`config.mk`:
```
export PLATFORM = asap7
export DESIGN_NAME = activity_sensor_vga
export DESIGN_NICKNAME = d
export VERILOG_FILES = /design/src/rtl/sensor_pkg.sv /design/src/rtl/sensor_slice.sv /design/src/rtl/activity_sensor_vga.sv
export SDC_FILE = /design/constraint.sdc
export NUM_CORES = 1
export LEC_CHECK = 0
export BUFFER_PORTS_ARGS = -buffer_cell BUFx2_ASAP7_75t_R
export CORE_ASPECT_RATIO = 1.75
export CORE_MARGIN = 1.5
export CORE_UTILIZATION = 54
export CORNER = WC
export DETAILED_ROUTE_END_ITERATION = 16
export PLACE_DENSITY = 0.74
export SETUP_SLACK_MARGIN = 40.0
export SYNTH_ARGS = -nofsm -noshare
export SYNTH_HDL_FRONTEND = slang
export SYNTH_SLANG_ARGS = --single-unit
export TNS_END_PERCENT = 50
```
`constraint.sdc`:
```
# times in ps, capacitances in fF
create_clock -name clk_i -period 622 [get_ports clk_i]
set_input_delay 31.1 -clock clk_i [delete_from_list [all_inputs] [get_ports clk_i]]
set_output_delay 31.1 -clock clk_i [all_outputs]
set_load 2 [all_outputs]
```
`src/rtl/sensor_pkg.sv`:
```
// sensor_pkg: shared definitions for the VGA activity sensor.
//   - state_t      : per-domain FSM state encoding (OFF, WAKE, ON)
//   - N_DOM_DEF    : default number of gated domains
//   - IDLE_W_DEF   : default idle counter width
//   - WAKE_W_DEF   : default wake-settle counter width
package sensor_pkg;

  typedef enum logic [1:0] {
    ST_OFF  = 2'd0,
    ST_WAKE = 2'd1,
    ST_ON   = 2'd2
  } state_t;

  localparam int N_DOM_DEF  = 10;
  localparam int IDLE_W_DEF = 8;
  localparam int WAKE_W_DEF = 4;

endpackage

```
`src/rtl/sensor_slice.sv`:
```
// sensor_slice: one gated domain's sensor FSM with its wake-settle counter
// (wcnt) and idle counter (icnt).
//
// state | meaning
// ------+--------------------------------------------------------------
// OFF   | domain idle, sensor low; any request starts a wake
// WAKE  | sensor high, waiting for isg to be seen high for W+1 cycles
// ON    | powered and settled; idle counter runs down between requests
//
// Ports:
//   clk_i          in  block clock
//   rst_i          in  synchronous reset, active-high
//   req_i          in  combined request (activity | wake | ~en | force)
//   isg_i          in  gating enable returned by the controller
//   idle_cycles_i  in  idle interval, 0 = never power down
//   wake_cycles_i  in  settle cycles after isg_i is seen high
//   sensor_o       out sensor request (decoded from state register)
//   ready_o        out domain powered and settled
//   wake_o         out domain is in WAKE (feeds busy)
module sensor_slice
  import sensor_pkg::*;
#(
  parameter int IDLE_W = IDLE_W_DEF,
  parameter int WAKE_W = WAKE_W_DEF
) (
  input  logic              clk_i,
  input  logic              rst_i,
  input  logic              req_i,
  input  logic              isg_i,
  input  logic [IDLE_W-1:0] idle_cycles_i,
  input  logic [WAKE_W-1:0] wake_cycles_i,
  output logic              sensor_o,
  output logic              ready_o,
  output logic              wake_o
);

  state_t            state_q, state_d;
  logic [WAKE_W-1:0] wcnt_q, wcnt_d;
  logic [IDLE_W-1:0] icnt_q, icnt_d;

  always_ff @(posedge clk_i) begin
    if (rst_i) begin
      state_q <= ST_OFF;
      wcnt_q  <= '0;
      icnt_q  <= '0;
    end else begin
      state_q <= state_d;
      wcnt_q  <= wcnt_d;
      icnt_q  <= icnt_d;
    end
  end

  always_comb begin
    state_d = state_q;
    wcnt_d  = wcnt_q;
    icnt_d  = icnt_q;
    case (state_q)
      ST_OFF: begin
        if (req_i) begin
          state_d = ST_WAKE;
          wcnt_d  = wake_cycles_i;
        end
      end
      ST_WAKE: begin
        // Any low sample of isg restarts the settle window from scratch.
        if (!isg_i) begin
          wcnt_d = wake_cycles_i;
        end else if (wcnt_q != '0) begin
          wcnt_d = wcnt_q - WAKE_W'(1);
        end else begin
          state_d = ST_ON;
          icnt_d  = idle_cycles_i;
        end
      end
      ST_ON: begin
        // Losing isg outranks a request: the domain must re-settle.
        if (!isg_i) begin
          state_d = ST_WAKE;
          wcnt_d  = wake_cycles_i;
        end else if (req_i) begin
          icnt_d = idle_cycles_i;
        end else if (idle_cycles_i == '0) begin
          icnt_d = icnt_q;
        end else if (icnt_q != '0) begin
          icnt_d = icnt_q - IDLE_W'(1);
        end else begin
          state_d = ST_OFF;
        end
      end
      default: begin
        state_d = ST_OFF;
      end
    endcase
  end

  // Outputs decode the state register only, so no input reaches them
  // combinationally.
  assign sensor_o = (state_q == ST_WAKE) || (state_q == ST_ON);
  assign ready_o  = (state_q == ST_ON);
  assign wake_o   = (state_q == ST_WAKE);

endmodule

```
`src/rtl/activity_sensor_vga.sv`:
```
// activity_sensor_vga: per-domain sensor request generation for the VGA
// power-gating controller, closing the loop on the returned gating enables.
//
// Optional feature macro: SENSOR_FORCE_EN (adds force_i; a forced domain
// always requests, but still waits on isg_i settling before ready).
//
// Ports:
//   clk_i          in  block clock
//   rst_i          in  synchronous reset, active-high
//   en_i           in  gating enable; 0 treats every domain as active
//   idle_cycles_i  in  idle interval, 0 = never power down
//   wake_cycles_i  in  settle cycles after isg_i is seen high
//   act_i          in  per-domain activity strobe
//   wake_req_i     in  per-domain explicit wake request
//   force_i        in  per-domain force (SENSOR_FORCE_EN only)
//   isg_i          in  gating enables returned by the controller
//   sensor_o       out per-domain sensor request
//   ready_o        out per-domain powered-and-settled
//   busy_o         out any domain in WAKE
module activity_sensor_vga
  import sensor_pkg::*;
#(
  parameter int N_DOM  = N_DOM_DEF,
  parameter int IDLE_W = IDLE_W_DEF,
  parameter int WAKE_W = WAKE_W_DEF
) (
  input  logic              clk_i,
  input  logic              rst_i,
  input  logic              en_i,
  input  logic [IDLE_W-1:0] idle_cycles_i,
  input  logic [WAKE_W-1:0] wake_cycles_i,
  input  logic [N_DOM-1:0]  act_i,
  input  logic [N_DOM-1:0]  wake_req_i,
`ifdef SENSOR_FORCE_EN
  input  logic [N_DOM-1:0]  force_i,
`endif
  input  logic [N_DOM-1:0]  isg_i,
  output logic [N_DOM-1:0]  sensor_o,
  output logic [N_DOM-1:0]  ready_o,
  output logic              busy_o
);

  logic [N_DOM-1:0] req;
  logic [N_DOM-1:0] wake;

`ifdef SENSOR_FORCE_EN
  assign req = act_i | wake_req_i | {N_DOM{~en_i}} | force_i;
`else
  assign req = act_i | wake_req_i | {N_DOM{~en_i}};
`endif

  for (genvar d = 0; d < N_DOM; d++) begin : g_dom
    sensor_slice #(
      .IDLE_W (IDLE_W),
      .WAKE_W (WAKE_W)
    ) u_slice (
      .clk_i         (clk_i),
      .rst_i         (rst_i),
      .req_i         (req[d]),
      .isg_i         (isg_i[d]),
      .idle_cycles_i (idle_cycles_i),
      .wake_cycles_i (wake_cycles_i),
      .sensor_o      (sensor_o[d]),
      .ready_o       (ready_o[d]),
      .wake_o        (wake[d])
    );
  end

  assign busy_o = |wake;

endmodule
```
`asap7_excerpts/config.mk`:
```
# From asap7/config.mk (excerpt)
# The design's config.mk overrides what is set with ?=.
export DONT_USE_CELLS          = *x1p*_ASAP7* *xp*_ASAP7*
export DONT_USE_CELLS          += SDF* ICG*
export PLACE_DENSITY ?= 0.60
export MIN_ROUTING_LAYER       ?= M2
export MIN_CLK_ROUTING_LAYER   ?= M4
export MAX_ROUTING_LAYER       ?= M7
```
`asap7_excerpts/tech.lef`:
```
# From asap7/lef/asap7_tech_1x_201209.lef (excerpt)
LAYER M1
  TYPE ROUTING ;
  DIRECTION VERTICAL ;
  PITCH 0.036 ;
  WIDTH 0.018 ;
END M1
LAYER M2
  TYPE ROUTING ;
  DIRECTION HORIZONTAL ;
  WIDTH 0.018 ;
  PITCH 0.045 0.036 ;
END M2
LAYER M3
  TYPE ROUTING ;
  DIRECTION VERTICAL ;
  PITCH 0.036 ;
  WIDTH 0.018 ;
END M3
LAYER M4
  TYPE ROUTING ;
  DIRECTION HORIZONTAL ;
  PITCH 0.048 ;
  WIDTH 0.024 ;
END M4
LAYER M5
  TYPE ROUTING ;
  DIRECTION VERTICAL ;
  PITCH 0.048 ;
  WIDTH 0.024 ;
END M5
LAYER M6
  TYPE ROUTING ;
  DIRECTION HORIZONTAL ;
  PITCH 0.064 ;
  WIDTH 0.032 ;
END M6
LAYER M7
  TYPE ROUTING ;
  DIRECTION VERTICAL ;
  PITCH 0.064 ;
  WIDTH 0.032 ;
  TYPE ROUTING ;
  DIRECTION VERTICAL ;
END M7
# From asap7/lef/asap7sc7p5t_28_R_1x_220121a.lef (excerpt)
SITE asap7sc7p5t
  CLASS CORE ;
  SIZE 0.054 BY 0.270 ;
END asap7sc7p5t
```
`asap7_excerpts/setRC.tcl`:
```
# From asap7/setRC.tcl (excerpt)
# kohm/um and fF/um, for estimates until the routed wires are extracted.
set_layer_rc -layer M2 -resistance 4.62311E-02 -capacitance 1.84542E-01
set_layer_rc -layer M3 -resistance 3.63251E-02 -capacitance 1.53955E-01
set_layer_rc -layer M4 -resistance 2.03083E-02 -capacitance 1.89434E-01
set_layer_rc -layer M5 -resistance 1.93005E-02 -capacitance 1.71593E-01
set_layer_rc -layer M6 -resistance 1.18619E-02 -capacitance 1.76146E-01
set_layer_rc -layer M7 -resistance 1.25311E-02 -capacitance 1.47030E-01
set_wire_rc -signal -resistance 3.23151E-02 -capacitance 1.73323E-01
set_wire_rc -clock -resistance 5.13971E-02 -capacitance 1.44549E-01
```
`asap7_excerpts/cells.lib`:
```
/* Excerpt of the cell library that the flow read, with its values unchanged. It holds, for a
   selection of cell families, the type with the most total area after synthesis. It also covers
   part of the worst setup path after synthesis. Delay tables are given for some arcs of that path.
   Of an arc's conditions, only those that set its delay on the path are kept. The other tables are
   samples, cut to their first index points. All files have the units and conditions of the first.
   Other cells, attributes and tables are omitted. */
/* asap7/lib/NLDM/asap7sc7p5t_AO_RVT_SS_nldm_211120.lib.gz */
library (asap7sc7p5t_AO_RVT_SS_nldm_211120) {
  delay_model : table_lookup;
  capacitive_load_unit (1,ff);
  leakage_power_unit : "1pW";
  time_unit : "1ps";
  voltage_unit : "1V";
  nom_temperature : 100;
  nom_voltage : 0.63;
  operating_conditions (PVT_0P63V_100C) {
    process : 1;
    temperature : 100;
    voltage : 0.63;
  }
  lu_table_template (delay_template_7x7_x1) {
    variable_1 : input_net_transition;
    variable_2 : total_output_net_capacitance;
  }
  cell (AO21x1_ASAP7_75t_R) {
    area : 0.08748;
    leakage_power () {
      value : 1595.57;
    }
    pin (Y) {
      direction : output;
      function : "(A1 * A2) + (B)";
    }
    pin (A1) {
      direction : input;
      capacitance : 0.514506;
    }
    pin (A2) {
      direction : input;
      capacitance : 0.528252;
    }
    pin (B) {
      direction : input;
      capacitance : 0.529141;
    }
  }
  cell (AOI22x1_ASAP7_75t_R) {
    area : 0.1458;
    pin (Y) {
      direction : output;
      function : "(!A1 * !B1) + (!A1 * !B2) + (!A2 * !B1) + (!A2 * !B2)";
      timing () {
        related_pin : "A2";
        timing_sense : negative_unate;
        timing_type : combinational;
        when : "(A1 * !B1 * B2)";
        cell_rise (delay_template_7x7_x1) {
          index_1 ("5, 10, 20, 40, 80, 160, 320");
          index_2 ("0.72, 1.44, 2.88, 5.76, 11.52, 23.04, 46.08");
          values ( \
            "16.8887, 21.6333, 30.92, 49.2574, 85.7349, 158.611, 304.214", \
            "18.1625, 22.9459, 32.3497, 50.6356, 87.1759, 160.069, 305.688", \
            "21.0395, 25.8535, 35.1798, 53.6467, 90.2224, 163.051, 308.628", \
            "26.5364, 31.9826, 41.4506, 60.0123, 96.2331, 169.244, 314.788", \
            "33.6112, 40.911, 52.9793, 72.7937, 108.91, 181.986, 327.162", \
            "42.9582, 52.4274, 68.1761, 94.5699, 135.673, 207.997, 353.034", \
            "55.0834, 67.6325, 88.4689, 123.096, 177.265, 260.365, 404.478" \
          );
        }
      }
    }
    pin (A1) {
      direction : input;
      capacitance : 0.987656;
    }
    pin (A2) {
      direction : input;
      capacitance : 1.12209;
    }
    pin (B1) {
      direction : input;
      capacitance : 0.901128;
    }
    pin (B2) {
      direction : input;
      capacitance : 1.03835;
    }
  }
}
/* asap7/lib/NLDM/asap7sc7p5t_INVBUF_RVT_SS_nldm_220122.lib.gz */
library (asap7sc7p5t_INVBUF_RVT_SS_nldm_211120) {
  power_lut_template (power_template_7x7_x1) {
    variable_1 : input_transition_time;
    variable_2 : total_output_net_capacitance;
  }
  cell (BUFx2_ASAP7_75t_R) {
    area : 0.0729;
    leakage_power () {
      value : 1885.9;
    }
    pin (Y) {
      direction : output;
      function : "A";
      internal_power () {
        related_pin : "A";
        rise_power (power_template_7x7_x1) {
          index_1 ("5, 10");
          index_2 ("1.44, 2.88, 5.76");
          values ( \
            "0.136934, 0.143171, 0.148052", \
            "0.135041, 0.141069, 0.146002" \
          );
        }
      }
    }
    pin (A) {
      direction : input;
      capacitance : 0.5065;
    }
  }
}
/* asap7/lib/NLDM/asap7sc7p5t_SEQ_RVT_SS_nldm_220123.lib */
library (asap7sc7p5t_SEQ_RVT_SS_nldm_220123) {
  power_lut_template (passive_power_template_7x1) {
    variable_1 : input_transition_time;
  }
  cell (DFFHQNx1_ASAP7_75t_R) {
    area : 0.2916;
    leakage_power () {
      value : 3148.24;
    }
    pin (QN) {
      direction : output;
      function : "IQN";
    }
    pin (CLK) {
      direction : input;
      capacitance : 0.446638;
      internal_power () {
        when : "(!D * !QN)";
        fall_power (passive_power_template_7x1) {
          index_1 ("5, 10, 20");
          values ( \
            "0.451302, 0.449199, 0.445102" \
          );
        }
      }
    }
    pin (D) {
      direction : input;
      capacitance : 0.524726;
    }
    ff (IQN,IQNN) {
      clocked_on : "CLK";
      next_state : "!D";
    }
  }
}
/* asap7/lib/NLDM/asap7sc7p5t_SIMPLE_RVT_SS_nldm_211120.lib.gz */
library (asap7sc7p5t_SIMPLE_RVT_SS_nldm_211120) {
  lu_table_template (delay_template_7x7_x1) {
    variable_1 : input_net_transition;
    variable_2 : total_output_net_capacitance;
  }
  cell (AND2x2_ASAP7_75t_R) {
    area : 0.08748;
    leakage_power () {
      value : 2258.46;
    }
    pin (Y) {
      direction : output;
      function : "(A * B)";
    }
    pin (A) {
      direction : input;
      capacitance : 0.447496;
    }
    pin (B) {
      direction : input;
      capacitance : 0.490388;
    }
  }
  cell (AND4x1_ASAP7_75t_R) {
    area : 0.10206;
    pin (Y) {
      direction : output;
      function : "(A * B * C * D)";
      timing () {
        related_pin : "A";
        timing_sense : positive_unate;
        timing_type : combinational;
        cell_fall (delay_template_7x7_x1) {
          index_1 ("5, 10, 20, 40, 80, 160, 320");
          index_2 ("0.72, 1.44, 2.88, 5.76, 11.52, 23.04, 46.08");
          values ( \
            "20.6637, 24.6466, 31.9164, 45.9594, 73.8528, 129.518, 240.793", \
            "22.4108, 26.4043, 33.6678, 47.7409, 75.6337, 131.294, 242.57", \
            "25.9846, 29.9849, 37.2741, 51.339, 79.2291, 134.901, 246.18", \
            "32.0956, 36.1623, 43.6104, 57.7078, 85.6028, 141.264, 252.551", \
            "39.6832, 44.0521, 51.6346, 65.8833, 93.8027, 149.481, 260.754", \
            "49.0902, 53.7488, 61.676, 76.2191, 104.311, 160.177, 271.396", \
            "59.9862, 65.4249, 74.0573, 88.8701, 117.092, 172.885, 284.216" \
          );
        }
      }
    }
    pin (A) {
      direction : input;
      capacitance : 0.553061;
    }
    pin (B) {
      direction : input;
      capacitance : 0.510941;
    }
    pin (C) {
      direction : input;
      capacitance : 0.507309;
    }
    pin (D) {
      direction : input;
      capacitance : 0.526481;
    }
  }
}
```
======== Use of the excerpt's cells after synthesis ========
instances and area
  cell type         count  area (sq um)
  DFFHQNx1          140    40.824
  BUFx2             167    12.174
  AND2x2            118    10.323
  AO21x1            118    10.323
  AND4x1            49     5.001
  AOI22x1           6      0.875
  other types (35)  771    77.055
  all cells         1,369  156.575

======== Slew, load and delay along the worst setup path after synthesis ========
OpenSTA, ideal clock, no wires.
start of the path
  kind .................................... register -> register
  launch clock arrival .................... 0.0 ps
arc by arc
  cell type  pins       edges         input slew (ps)  fanout  load capacitance (fF)  arc delay (ps)
  DFFHQNx1   CLK -> QN  rise -> rise  0.0              8       4.45                   98.7
  INVx1      A -> Y     rise -> fall  79.7             8       4.43                   53.2
  AND4x1     A -> Y     fall -> fall  59.8             1       0.51                   34.6
  BUFx2      A -> Y     fall -> fall  12.1             9       5.18                   41.0
  AOI22x1    A2 -> Y    fall -> rise  32.8             8       6.98                   65.4
  AND3x1     C -> Y     rise -> rise  113.7            8       3.48                   72.1
  AO32x1     B2 -> Y    rise -> rise  59.2             1       0.51                   43.5
  BUFx2      A -> Y     rise -> rise  19.8             1       0.52                   26.5
end of the path
  arrival ................................. 435.1 ps
  data required time ...................... 594.4 ps
  path slack .............................. 159.3 ps

==> summary.md <==
| Metric | Value |
|---|---|
| Status | finished, final reports clean |
| CTS tree | built |
| Final setup viols | 0 |
| Htree depth | 4 |
| CTS max path bufs | 2 |
| # DRC | 0 |
| Fin crit period | 562 ps |
| Hold-critical path depth | 3 |
| Commonest non-fill, non-tap cells in the layout | 138 x DFFHQNx1, 118 x AND2x2, 118 x AO21x1 |
| Detailed-route via count | about 12k |
| Critical path class | reg -> out |
| Fmax | 1780 MHz |
| Final Cycle Share | 90.3% |
| Sink Count | 140 |
| Syn nets | between 1k and 1.5k |
| Cell row count | 82 |
| Required time worst endpoint | 591 ps |
| Number of fill cells | ~1.6k |
| Critical Path Start | g_dom[1].u_slice.state_q[0] |
| Syn avg cell area | roughly 0.11 um^2 |
| Final Non-Filler Cells | between 1k and 1.5k |
| Post-CTS setup repair buffer count | 0 |
| Arrival time at the worst endpoint | around 530 ps |
| Hold Vio Cnt, Final | 0 |
| Final Wtd Congestion | 0.560 |
| All-Layer GR Usage | roughly a tenth |
| Grt ovf | 0 |
| Hold Crit Class | in -> reg |
| Syn. warnings | 1 |
| LEAKAGE | between 1500 and 2000 nW |
| Synth Flop Type | DFFHQNx1 |
| RSZ-0062 raised after global routing | no |
| Clock transition at path regs | around 18 ps |
| Synth async-reset ratio | 0% |
| Clock latency on the worst-skew pair | between 100 and 150 ps |
| Die height | 25.5 um |
| Final Skew | roughly 16 ps |
| Nets | between 1k and 1.5k |
| Worst r2r src | g_dom[3].u_slice.state_q[0] |
| Number of port buffers | 65 |
| Worst-margin pin slew | around 250 ps |
| ANT cells | 0 |
| Drt total wl | around 3.6 mm |
| DPL Wire Length | 2.50 mm |
| VDD IR-drop max | about 2000 uV |
| Die ar. | about 410 um^2 |
| Vias per Instance | around 8.4 |
| Synth area leaders | DFFHQNx1 26%, BUFx2 7.8%, AND2x2 6.6%, AO21x1 6.6%, OA211x2 6.0% |
| Maximum fanout along the worst path | 13 |
| Max-cap viol count | 0 |
| Sequential area share after synthesis | between 20% and 30% |
| CP Launch Type | flop |
| Flops & latches, synth | 140 |
| First-pass DRT Iterations | 4 |
| Library cells used by synthesis | 41 |
| Core area | 285 um^2 |
| Hold wc startpoint | rst_i |
| Synth top area share | 26.1% |
| Drt initial violations | 365 |
| Global-route wire length before repair | 5.55 mm |
| Largest net degree at the start of global routing | 50 |
| CTS root buffer | BUFx8 |
| Share of layout cells above drive strength 1 | a little under a third |
| Vias in the first global route | about 11k |
| Post-synthesis instance total | between 1k and 1.5k |
| Placed cell count | between 1k and 1.5k |
| WL/cell | 2.45 um |
| Commonest non-fill, non-tap cell in the layout | DFFHQNx1 |
| CTS Buf Count | 17 |
| Die X | 15.9 um |
| Largest area contributor in the netlist | DFFHQNx1 |
| Synth Cell Area | between 150 and 200 um^2 |
| Setup TNS | 0 ps |
| R2R cell count | 5 |
| Initial core utilization | between 50% and 60% |
| Slew headroom | around 22% |
| PD cells | 4880 mW/mm^2 |
| DRT antenna net count | 0 |
| Endpoint class of the critical path | primary output |
| I/O Pins | between 60 and 70 |
| Final Max Slew Viols | 0 |
| Area growth from synthesis to layout | 2.55% |
==> final timing paths <==
| check | to | slack [ps] |
|---|---|---|
| hold / removal | g_dom[9].u_slice.wcnt_q[0] | 4 |
| setup reg to reg | g_dom[3].u_slice.icnt_q[5] | 105 |
| hold reg to reg | g_dom[0].u_slice.icnt_q[7] | 97 |
| setup / recovery | busy_o | 60 |
==> critical path, cell delays in order, from the launching register on <==
cell	delay, ps
DFFHQNx2	118
INVx1	50
AND2x2	47
OR5x1	79
OR5x1	82
BUFx2	40
==> metrics by stage <==
stage               power (W)  worst slack (ps)  hold slack, ps  utilization (%)  instance area (um^2)
global placement     0.000523               111            92.6             53.8                   153
CTS                  0.000782              47.5            1.37             56.4                   160
detailed placement   0.000525               105            93.5             53.8                   153
floorplan            0.000509               159            44.3                -                   157
finish               0.000783              60.4            3.66             56.4                   161
global route         0.000805              40.9           0.391             56.4                   161
==> Yosys cell counts (all sizes together), types with 2 or more instances <==
cell,n
BUF,188
DFFHQN,140
AO21,119
AND2,118
NOR2,100
NAND2,89
OA211,80
AND3,75
AO32,75
INV,69
AND4,49
OR3,43
OAI21,31
OA21,29
OR2,28
AOI21,24
AND5,17
OR5,16
OR4,14
OAI22,13
AOI221,12
OA22,12
AOI22,6
XOR2,6
NAND3,4
AO22,3
AOI211,3
NOR3,2
==> kinds of logic (layout without fill, tap and decap cells) <==
| family | count (synthesis) | in the layout | share of synthesized area, % |
|---|---|---|---|
| AND/OR/NAND/NOR | 555 | 555 | 32.5 |
| AO/OA/AOI/OAI | 410 | 410 | 29.6 |
| buffers and inverters | 257 | 188 | 11.1 |
| flip-flops | 140 | 140 | 26.1 |
| XOR/XNOR | 7 | 7 | 0.717 |
==> sequential cells by signal, summed over array words and instances, names as in the netlist <==
| name | count |
|---|---|
| g_dom.u_slice.state_q | 20 |
| g_dom.u_slice.wcnt_q | 40 |
| g_dom.u_slice.icnt_q | 80 |
==> metal layers <==
layer | up-vias | GRT usage (%) | wire length [um]
M1 | 4756 | - | -
M2 | 6701 | 21.9 | 1160
M3 | 737 | 24.3 | 2000
M4 | 64 | 2.08 | 352
M5 | 0 | 2.49 | 72
M6 | 0 | 0 | 0
M7 | - | 0 | 0
==> repair_timing <==
item | in CTS | in global routing
endpoints found under the setup margin | 1 | 1
endpoints found under the hold margin | 10 | 1
resized for setup | 3 | 2
hold buffers | 8 | 1
==> power breakdown <==
part | switching, W | internal, W
sequential | 0.0000299 | 0.000248
clock | 0.0000892 | 0.000171
combinational | 0.000123 | 0.000121
==> area by class of cell <==
| type | count | area (um^2) | share of cell area [%] |
|---|---|---|---|
| inverters | 69 | 3.15 | 1.96 |
| repair buffers | 89 | 6.74 | 4.20 |
| well taps | 164 | 4.78 | 2.98 |
| clock buffers | 30 | 6.65 | 4.14 |
| multi-input cells | 972 | 98.4 | 61.3 |
| flip-flops and latches | 140 | 40.9 | 25.4 |
No activity file was read; power rests on OpenSTA's default activity.
